==> config.mk <==
export PLATFORM = asap7
export DESIGN_NAME = instr_encoder
export DESIGN_NICKNAME = d
export VERILOG_FILES = /design/src/rtl/isa_pkg.sv /design/src/rtl/instr_pack.sv /design/src/rtl/instr_encoder.sv
export SDC_FILE = /design/constraint.sdc
export NUM_CORES = 1
export LEC_CHECK = 0
export ABC_AREA = 1
export BUFFER_PORTS_ARGS = -buffer_cell BUFx2_ASAP7_75t_R
export CAP_MARGIN = 10
export CORE_ASPECT_RATIO = 0.75
export CORE_MARGIN = 1
export CORE_UTILIZATION = 48
export CORNER = BC
export CTS_CLUSTER_SIZE = 28
export DETAILED_ROUTE_END_ITERATION = 8
export MAX_ROUTING_LAYER = M5
export PLACE_DENSITY = 0.86
export SLEW_MARGIN = 20
export SYNTH_ARGS = -nofsm -noshare
export SYNTH_HDL_FRONTEND = slang
export SYNTH_HIERARCHICAL = 1
export SYNTH_MINIMUM_KEEP_SIZE = 0
export SYNTH_SLANG_ARGS = --single-unit
==> constraint.sdc <==
# times in ps, capacitances in fF
create_clock -name clk -period 220 [get_ports clk]
set_input_delay 22 -clock clk [delete_from_list [all_inputs] [get_ports clk]]
set_output_delay 22 -clock clk [all_outputs]
set_load 3 [all_outputs]
==> src/rtl/isa_pkg.sv <==
// Shared ISA definitions for the instruction encoder: the operation
// enumeration, the 6-bit opcode and funct constants, memory depth and
// word-building helpers.
package isa_pkg;

  localparam int unsigned IMEM_DEPTH = 256;
  localparam int unsigned ADDR_W     = 8;
  localparam int unsigned COUNT_W    = 9;

  // Operation codes as presented on in_op; 10-15 are illegal.
  typedef enum logic [3:0] {
    OP_ADD  = 4'd0,
    OP_SUB  = 4'd1,
    OP_AND  = 4'd2,
    OP_OR   = 4'd3,
    OP_SLT  = 4'd4,
    OP_LW   = 4'd5,
    OP_SW   = 4'd6,
    OP_BEQ  = 4'd7,
    OP_BNE  = 4'd8,
    OP_ADDI = 4'd9
  } op_e;

  // Primary opcode field values.
  localparam logic [5:0] OPC_RTYPE = 6'b000000;
  localparam logic [5:0] OPC_LW    = 6'b100011;
  localparam logic [5:0] OPC_SW    = 6'b101011;
  localparam logic [5:0] OPC_BEQ   = 6'b000100;
  localparam logic [5:0] OPC_BNE   = 6'b000101;
  localparam logic [5:0] OPC_ADDI  = 6'b001000;

  // R-type funct field values.
  localparam logic [5:0] FN_ADD = 6'b100000;
  localparam logic [5:0] FN_SUB = 6'b100010;
  localparam logic [5:0] FN_AND = 6'b100100;
  localparam logic [5:0] FN_OR  = 6'b100101;
  localparam logic [5:0] FN_SLT = 6'b101010;

  // Load sequencer states.
  typedef enum logic [1:0] {
    ST_IDLE = 2'd0,
    ST_LOAD = 2'd1,
    ST_FULL = 2'd2
  } enc_state_e;

  // R-type word: opcode 0, rs, rt, rd, shamt 0, funct.
  function automatic logic [31:0] rtype_word(input logic [4:0] rs,
                                             input logic [4:0] rt,
                                             input logic [4:0] rd,
                                             input logic [5:0] funct);
    return {OPC_RTYPE, rs, rt, rd, 5'd0, funct};
  endfunction

  // I-type word: opcode, rs, rt, 16-bit immediate.
  function automatic logic [31:0] itype_word(input logic [5:0]  opc,
                                             input logic [4:0]  rs,
                                             input logic [4:0]  rt,
                                             input logic [15:0] imm);
    return {opc, rs, rt, imm};
  endfunction

endpackage

==> src/rtl/instr_pack.sv <==
// Combinational field-to-word mapping: turns an operation and its register
// and immediate fields into a 32-bit instruction word, and flags ops that
// have no encoding.
module instr_pack
  import isa_pkg::*;
(
  input  logic [3:0]  i_op,
  input  logic [4:0]  i_rs,
  input  logic [4:0]  i_rt,
  input  logic [4:0]  i_rd,
  input  logic [15:0] i_imm,
  output logic [31:0] o_word,
  output logic        o_legal
);

  // Select the word format and constant fields from the operation.
  always_comb begin
    o_word  = '0;
    o_legal = 1'b1;
    case (op_e'(i_op))
      OP_ADD:  o_word = rtype_word(i_rs, i_rt, i_rd, FN_ADD);
      OP_SUB:  o_word = rtype_word(i_rs, i_rt, i_rd, FN_SUB);
      OP_AND:  o_word = rtype_word(i_rs, i_rt, i_rd, FN_AND);
      OP_OR:   o_word = rtype_word(i_rs, i_rt, i_rd, FN_OR);
      OP_SLT:  o_word = rtype_word(i_rs, i_rt, i_rd, FN_SLT);
      OP_LW:   o_word = itype_word(OPC_LW,   i_rs, i_rt, i_imm);
      OP_SW:   o_word = itype_word(OPC_SW,   i_rs, i_rt, i_imm);
      OP_BEQ:  o_word = itype_word(OPC_BEQ,  i_rs, i_rt, i_imm);
      OP_BNE:  o_word = itype_word(OPC_BNE,  i_rs, i_rt, i_imm);
      OP_ADDI: o_word = itype_word(OPC_ADDI, i_rs, i_rt, i_imm);
      default: o_legal = 1'b0;
    endcase
  end

endmodule

==> src/rtl/instr_encoder.sv <==
// Program-load sequencer: accepts instruction fields one per cycle while a
// load is open, encodes them and writes them to consecutive instruction
// memory words with a one-cycle registered write port. Tracks the number
// of words written, stops accepting once the memory is full, and keeps
// sticky flags for illegal operations and overflow attempts.
module instr_encoder
  import isa_pkg::*;
(
  input  logic        clk,
  input  logic        reset,
  input  logic        load_start,
  input  logic        in_valid,
  output logic        in_ready,
  input  logic [3:0]  in_op,
  input  logic [4:0]  in_rs,
  input  logic [4:0]  in_rt,
  input  logic [4:0]  in_rd,
  input  logic [15:0] in_imm,
  input  logic        in_last,
  output logic        imem_we,
  output logic [7:0]  imem_addr,
  output logic [31:0] imem_wdata,
  output logic        done,
  output logic        err_illegal,
  output logic        err_overflow,
  output logic [8:0]  count
);

  localparam logic [COUNT_W-1:0] LAST_SLOT = COUNT_W'(IMEM_DEPTH - 1);

  enc_state_e          r_state;
  logic                r_ready;
  logic                r_we;
  logic [ADDR_W-1:0]   r_addr;
  logic [31:0]         r_wdata;
  logic                r_done;
  logic                r_err_illegal;
  logic                r_err_overflow;
  logic [COUNT_W-1:0]  r_count;

  logic [31:0]         w_word;
  logic                w_legal;
  logic                w_accept;

  instr_pack u_pack (
    .i_op    (in_op),
    .i_rs    (in_rs),
    .i_rt    (in_rt),
    .i_rd    (in_rd),
    .i_imm   (in_imm),
    .o_word  (w_word),
    .o_legal (w_legal)
  );

  assign w_accept = in_valid && r_ready;

  // State, write-port register, word counter and sticky error flags.
  // in_ready is held as its own register and updated on every state change
  // so it always equals (state == LOAD) without a decode after the flop.
  always_ff @(posedge clk) begin
    if (reset) begin
      r_state        <= ST_IDLE;
      r_ready        <= 1'b0;
      r_we           <= 1'b0;
      r_addr         <= '0;
      r_wdata        <= '0;
      r_done         <= 1'b0;
      r_err_illegal  <= 1'b0;
      r_err_overflow <= 1'b0;
      r_count        <= '0;
    end else begin
      r_we   <= 1'b0;
      r_done <= 1'b0;
      if (load_start) begin
        // A new load wins over any transfer offered in the same cycle.
        r_state        <= ST_LOAD;
        r_ready        <= 1'b1;
        r_count        <= '0;
        r_addr         <= '0;
        r_err_illegal  <= 1'b0;
        r_err_overflow <= 1'b0;
      end else begin
        case (r_state)
          ST_LOAD: begin
            if (w_accept) begin
              if (w_legal) begin
                r_we    <= 1'b1;
                r_addr  <= r_count[ADDR_W-1:0];
                r_wdata <= w_word;
                r_count <= r_count + 1'b1;
              end else begin
                r_err_illegal <= 1'b1;
              end
              if (in_last) begin
                r_done  <= 1'b1;
                r_state <= ST_IDLE;
                r_ready <= 1'b0;
              end else if (w_legal && (r_count == LAST_SLOT)) begin
                r_state <= ST_FULL;
                r_ready <= 1'b0;
              end
            end
          end
          ST_FULL: begin
            if (in_valid) begin
              r_err_overflow <= 1'b1;
            end
          end
          default: begin
          end
        endcase
      end
    end
  end

  assign in_ready     = r_ready;
  assign imem_we      = r_we;
  assign imem_addr    = r_addr;
  assign imem_wdata   = r_wdata;
  assign done         = r_done;
  assign err_illegal  = r_err_illegal;
  assign err_overflow = r_err_overflow;
  assign count        = r_count;

endmodule

; ---- Word level (Yosys, flattened, before mapping)
; Cells that the tools add are included.
[classes]
n_addsub = 1
eq_ne = 12
mux = 14
bitwise_logic = 4
reduce_logical = 16
[ops]
columns = cell, count
row1 = $pmux W32 S10, 1
row2 = $eq A4 B3 Y1 const B, 4
row3 = $reduce_and A3 Y1, 4
row4 = $mux W1, 11
row5 = $reduce_or A10 Y1, 1
row6 = $add A9 B1 Y9 const B, 1
row7 = $eq A9 B8 Y1 const B, 1
row8 = $eq A4 B2 Y1 const B, 2
row9 = $eq A4 B4 Y1 const B, 2
row10 = $reduce_bool A2 Y1, 3
row11 = $eq A4 B1 Y1 const B, 1
row12 = $logic_not A4 Y1, 1
row13 = $mux W2, 2
row14 = $not A1 Y1, 4
row15 = $reduce_and A4 Y1, 1
row16 = $reduce_or A4 Y1, 1
row17 = $reduce_bool A3 Y1, 1
row18 = $eq A2 B1 Y1 const B, 1
row19 = $eq A2 B2 Y1 const B, 1
row20 = $logic_and A1 B1 Y1, 2
row21 = $reduce_and A2 Y1, 1
row22 = $reduce_or A2 Y1, 1
[totals]
reg_bits = 56
in_bits = 40
wordCells = 57

; ---- Longest topological paths before layout
; Gate-level depths: netlist (run 1).
[logic_depth]
word_depth = 9
depth_mapped = 9
ltp_nobuf = 7

; ---- Cells and area by module
; Netlist (run 1), hierarchy kept.
[modules_own_cells]
columns = mod, n_inst, cells_per_inst, area_each_um2
row1 = instr_encoder, 1, 261, 35.327
row2 = instr_pack, 1, 70, 6.926

; ---- Worst setup path after synthesis (run 1)
; Ideal clock, no wire load.
[synth_path]
path_type = input -> register
from = input port in_op[1]
to = register r_wdata[31] (netlist: imem_wdata[31])
setup_ps = 15.0
arrival_ps = 185.7
required_time_ps = 205.0
path_slack_ps = 19.2
cell_stages = 9
cell_sequence = BUFx4f -> OA21x2 -> INVx1 -> BUFx3 -> AND4x2 -> NAND2x2 -> BUFx12f -> AOI21x1 -> OA21x2
[synth_via]
elab_chain_cells = 4
[synth_lines]
columns = element, line
row1 = "start, declared", instr_encoder.sv:14  ; input logic [3:0] in_op,
row2 = "$eq A4 B1 Y1, or another cell as far along", instr_pack.sv:20  ; case (op_e'(i_op))
row3 = $reduce_or A10 Y1 (no source line) (*), -
row4 = $mux W1 (*), instr_pack.sv:20
row5 = named net w_legal, instr_encoder.sv:42  ; logic w_legal;
row6 = $reduce_and A4 Y1 (no source line) (*), -
row7 = "end signal, assigned", instr_encoder.sv:89  ; r_wdata <= w_word;
row8 = "end, declared", instr_encoder.sv:35  ; logic [31:0] r_wdata;
; The timed path passes the listed nets; every way through them passes the cells marked *.
; A chain may end at the register's enable or synchronous reset.

; ---- Final worst setup path (run 1)
[layout_path]
from = register r_state[0]
to = register r_wdata[30] (netlist: imem_wdata[30])
[layout_via]
elab_chain_cells = 2
[layout_lines]
columns = element, line
row1 = "start, declared", instr_encoder.sv:31  ; enc_state_e r_state;
row2 = "start signal, assigned", instr_encoder.sv:62  ; r_state <= ST_IDLE;
row3 = "start signal, assigned", instr_encoder.sv:76  ; r_state <= ST_LOAD;
row4 = "start signal, assigned", instr_encoder.sv:96  ; r_state <= ST_IDLE;
row5 = $eq A2 B1 Y1, instr_encoder.sv:83  ; case (r_state)
row6 = $reduce_and A4 Y1 (no source line), -
; Every way passes these cells.

==> results of run 1 <==
## cell usage after synthesis, types with 4 or more instances
| cell | instances |
|---|---|
| AND2x2 | 16 |
| AND3x1 | 6 |
| AO21x1 | 4 |
| AOI211x1 | 31 |
| AOI21x1 | 7 |
| BUFx2 | 7 |
| BUFx3 | 4 |
| BUFx4f | 5 |
| DFFHQNx1 | 55 |
| INVx1 | 68 |
| NAND2x1 | 20 |
| NOR2x1 | 44 |
| OA21x2 | 25 |
| OAI21x1 | 20 |
## power by group
| part | internal, mW | total (mW) | switching, mW |
|---|---|---|---|
| registers | 0.388 | 0.394 | 0.00644 |
| clock network | 0.0827 | 0.200 | 0.117 |
| logic | 0.0514 | 0.123 | 0.0712 |
| total | 0.522 | 0.717 | 0.195 |
## layout make-up
class / instances / area, um2
tie: 1 / 0.0437
timing repair buffer: 103 / 7.67
clock buffer: 8 / 0.816
inverter: 70 / 3.15
multi-input combinational: 185 / 20.9
sequential: 55 / 16.0
fill: 438 / 34.3
tap: 58 / 1.69
## cells by family after synthesis
group,share of synthesized area
other cells,0.00104
buf+inv,0.125
compound gates,0.282
flops,0.380
simple gates,0.213
## registers in the layout, indices dropped and copies added (netlist names)
signal and cells:
imem_wdata 32, count 9, imem_addr 8, r_state 2, done 1, err_illegal 1
err_overflow 1, imem_we 1
## path summary, 6_finish.rpt
kind               from             end  slack (ps)  cells past startpoint
min          in_imm[11]  imem_wdata[11]         0.7                      5
max reg2reg  r_state[0]  imem_wdata[30]          48                      6
min reg2reg    count[7]        count[7]          40                      1
max          r_state[0]  imem_wdata[30]          48                      6
## timing repair
action	in CTS	in global routing
hold buffers	2	1
endpoints found under the hold margin	3	1
setup endpoints to repair	0	0
## per-layer routing
metal	vias up	routed length, um	GRT usage
M1	1214	-	-
M2	1480	320	0.175
M3	156	330	0.135
M4	64	56	0.0221
M5	0	57	0.0319
M6	0	0	-
M7	-	0	-
## critical path, cell delays in order (launching register included)
cell	delay (ps)
DFFHQNx1	48
INVx4	9
AND4x2	16
NAND2x2	11
BUFx6f	33
NOR2x1	17
AOI211x1	12
## per-stage QoR
step           setup WS, ps  hold slack [ps]  cells  cell area (um2)  total power, mW
6_report               47.6            0.670    480             50.3            0.717
5_1_grt                44.3            0.385    480             50.3            0.735
4_1_cts                52.1            0.227    479             50.2            0.719
3_5_place_dp           25.3             37.3    469             49.3            0.531
3_3_place_gp           28.9             37.1    469             49.3            0.530
2_1_floorplan          19.2             22.0    331             42.3            0.500
==> metrics.yaml, run 1 <==
clockBufferDepth: 2
die_y_um: 10.1
async_flop_share: 0
start_util: 0.500
critical_path_class: "reg -> reg"
avgViaCountPerCell: 6.07
drive_above_1_share: 0.382
worstPathRequired_ps: 252
grt_usage: 0.0965
diodes: 0
drc_errors: 0
relSlewSlack: 0.678
yosys_warnings: 33
cts_buffers: 5
dpl.hpwl_um: 597
htreeDepth: 2
rsz0062_at_grt: "false"
io_pins: 94
final_cell_mix: "BUFx2, INVx1, DFFHQNx1"
p_leak_nw: 28.4
firstDrtPassIters: 2
ys_ff_latch: 55
status: "completed"
synth_nets: 371
overflow: 0
synth_area_per_cell_um2: 0.128
yosysUniqueCellTypes: 26
vias: 2914
core_um2: 84.6
clk_latency_ps: 44
portBuffers: 93
drv_cap: 0
final_common_cell: "BUFx2"
post-route-util: 0.595
num-nets-final: 461
clk_pin_slew_worst_paths_ps: 22
synthFlopType: "DFFHQNx1"
end_kind: "flip-flop"
peakVddDrop_uv: 6540
worstMarginPinSlew_ps: 103
setup_tns_ps: 0
synth.top_cell.area_share: 0.380
hold_viol_final: 0
ys_seq_area_frac: 0.380
cp.arrival_ps: 204
synth.area.top_cells: "DFFHQNx1, AOI211x1, NOR2x1"
syn-cell-area_um2: 42.3
wl_per_cell_um: 1.59
cts_sinks: 55
syn_inst: 331
ant_nets: 0
p_per_area_mw_per_mm2: 14300
grt_pass1_vias: 2822
fin_worst_skew_ps: 2.58
dieWidth_um: 12.8
grt_pass1_wl_mm: 1.27
period_minus_slack_ps: 172
synthToLayoutAreaGrowth_pct: 19.0
hp-class: "in -> reg"
synth_top_area_cell: "DFFHQNx1"
gp_congestion: 0.566
grt_max_degree: 50
min_period_over_period: 0.784
cts_tree: "done"
drt_iter0_drc: 51
cp-start-kind: "flip-flop"
crit_path_max_fanout: 49
root_buffer: "BUFx4"
cts_setup_buffers: 0
dieArea_um2: 130
rows: 29
final-setup-viol-count: 0
slew_violations: 0
cts_resized: 0
postRouteWirelength_um: 765
max_freq_ghz: 5.80
Power figures use the tool's default switching activity.
==> inputs of run 2 (changes only) <==
==> constraint.sdc (replaced) <==
# times in ps, capacitances in fF
create_clock -name clk -period 170 [get_ports clk]
set_input_delay 17 -clock clk [delete_from_list [all_inputs] [get_ports clk]]
set_output_delay 17 -clock clk [all_outputs]
set_load 3 [all_outputs]
==> run 2 against run 1 <==
- flip-flop and latch count unchanged
- sequential share of layout area down 3.3 points
- via count up 6.7%
- design area up 11%
- die area unchanged
- combinational power up 57%
- power up 43%
- critical path type unchanged
==> metrics.yaml, run 2 (synthesized netlist as in run 1, its figures left out) <==
hp-class: "in -> reg"
whs_path_depth: 4
vias: 3109
final_cell_mix: "BUFx2, INVx1, DFFHQNx1"
drc_errors: 0
cp-start-kind: "flip-flop"
rsz0062_at_grt: "false"
p_switching_mw: 0.282
end_kind: "flip-flop"
r2r_start: "r_state[0]"
worstMarginPinSlew_ps: 101
cpPeakStageDelay_ps: 48
ant_nets: 0
swShare: 0.274
core_um2: 84.6
p_int_mw: 0.747
crit_buf_inv: 2
fin_worst_skew_ps: 3.44
cts_tree: "done"
io_pins: 94
firstDrtPassIters: 3
worstPathCellList: "INVx4 -> AND4x2 -> NAND2x2 -> BUFx3 -> AOI211x1"
max_freq_ghz: 6.10
whs_endpoint: "r_state[0]"
n_fill_cell: 411
dieArea_um2: 130
peakVddDrop_uv: 9940
design_area_um2: 56.0
min-delay-start: "load_start"
rr_worst_depth: 5
hold_viol_final: 0
start_util: 0.500
final_common_cell: "BUFx2"
p_leak_nw: 33.9
critical_path_class: "reg -> reg"
clk_latency_ps: 45
clockBufferDepth: 2
die_y_um: 10.1
relSlewSlack: 0.686
cp.arrival_ps: 199
dpl.hpwl_um: 634
root_buffer: "BUFx4"
status: "completed"
portBuffers: 93
drt_iter0_drc: 67
gp_congestion: 0.579
drive_above_1_share: 0.489
avgViaCountPerCell: 5.84
crit_path_max_fanout: 10
postPlaceCellArea_um2: 52.2
cp_slowest_cell: "DFFHQNx1"
largest_register_ffs: 32
drv_cap: 0
synthToLayoutAreaGrowth_pct: 32.6
postRouteWirelength_um: 835
grt_usage: 0.106
r2r_end: "imem_wdata[23]"
cts_setup_buffers: 0
r2r_setup_slack_ps: 6
period_minus_slack_ps: 164
slew_violations: 0
htreeDepth: 2
hold_ws_ps: 2.95
worstPathRequired_ps: 205
overflow: 0
wl_per_cell_um: 1.57
clk_pin_slew_worst_paths_ps: 24
final-setup-viol-count: 0
rows: 29
path_delay_family: "simple AND/OR/NAND/NOR gates"
grt_pass1_vias: 3156
grt_max_degree: 34
post-route-util: 0.663
combinationalPowerShare: 0.188
cts_buffers: 5
min_period_over_period: 0.965
p_per_area_mw_per_mm2: 18400
dieWidth_um: 12.8
diodes: 0
cts_sinks: 55
num-nets-final: 513
clkPwrFrac: 0.316
p_seq_frac: 0.496
grt_pass1_wl_mm: 1.39
[run 2: changes by cell type in the layout (fill, tap and decap cells not counted), moves of 2 or more]
cell	change
BUFx3	+15
BUFx4f	-2
BUFx12	+2
BUFx2	+32
BUFx6f	+3
NOR2x1	-18
NOR2x2	+18
[run 2: worst max path at each step]
stage / startpoint / to / slack, ps / depth (start not counted)
2_1_floorplan: in_op[1] / imem_wdata[31] / -14 / 9
3_3_place_gp: in_op[3] / imem_addr[4] / 2 / 8
3_5_place_dp: in_op[2] / imem_wdata[19] / -0.1 / 8
4_1_cts: r_state[0] / imem_wdata[15] / 7 / 5
5_1_grt: r_state[0] / imem_wdata[23] / 1 / 5
6_report: r_state[0] / imem_wdata[23] / 6 / 5
[run 2: worst register-to-register path: stages, from the launching register on]
cell	delay, ps
DFFHQNx1	48
INVx4	10
AND4x2	31
NAND2x2	20
BUFx3	31
AOI211x1	14
[run 2: stage by stage]
stage	setup WS, ps	std cells	power [mW]	setup TNS, ps
floorplan	-14.1	331	0.657	-287
global placement	2.32	488	0.702	0
detailed placement	-0.127	488	0.703	-0.127
CTS	7.27	532	1.03	0
global route	1.17	532	1.05	0
finish	5.96	532	1.03	0
[run 2: power by group through the flow]
stage | Combinational [mW] | Sequential, mW | Clock [mW]
after floorplan | 0.128 | 0.529 | 0
after global placement | 0.172 | 0.530 | 0
after detailed placement | 0.173 | 0.530 | 0
after CTS | 0.193 | 0.510 | 0.324
after global routing | 0.202 | 0.511 | 0.338
final | 0.193 | 0.510 | 0.325
[run 2: cell type report]
cell class | instances | area (um2) | area share
tie cells | 1 | 0.0437 | 0.000780
clock buffers | 7 | 0.977 | 0.0174
repair buffers | 155 | 12.1 | 0.216
well taps | 58 | 1.69 | 0.0302
multi-input cells | 185 | 21.9 | 0.391
flip-flops and latches | 55 | 16.0 | 0.286
inverters | 70 | 3.16 | 0.0565
clock inverters | 1 | 0.117 | 0.00208
[run 2: routing by layer]
metal	up-vias	global-route usage	share of wire	wire length, um
M4	71	0.0258	0.074	62
M1	1318	-	-	-
M7	-	-	0	0
M6	0	-	0	0
M3	148	0.153	0.45	375
M2	1572	0.183	0.40	335
M5	0	0.0382	0.074	62
[run 2: repair_timing]
| action | in CTS | in global routing |
|---|---|---|
| endpoints found under the hold margin | 31 | 0 |
| gates resized for setup | 0 | 1 |
| hold buffers | 36 | 0 |
| endpoints found under the setup margin | 0 | 1 |
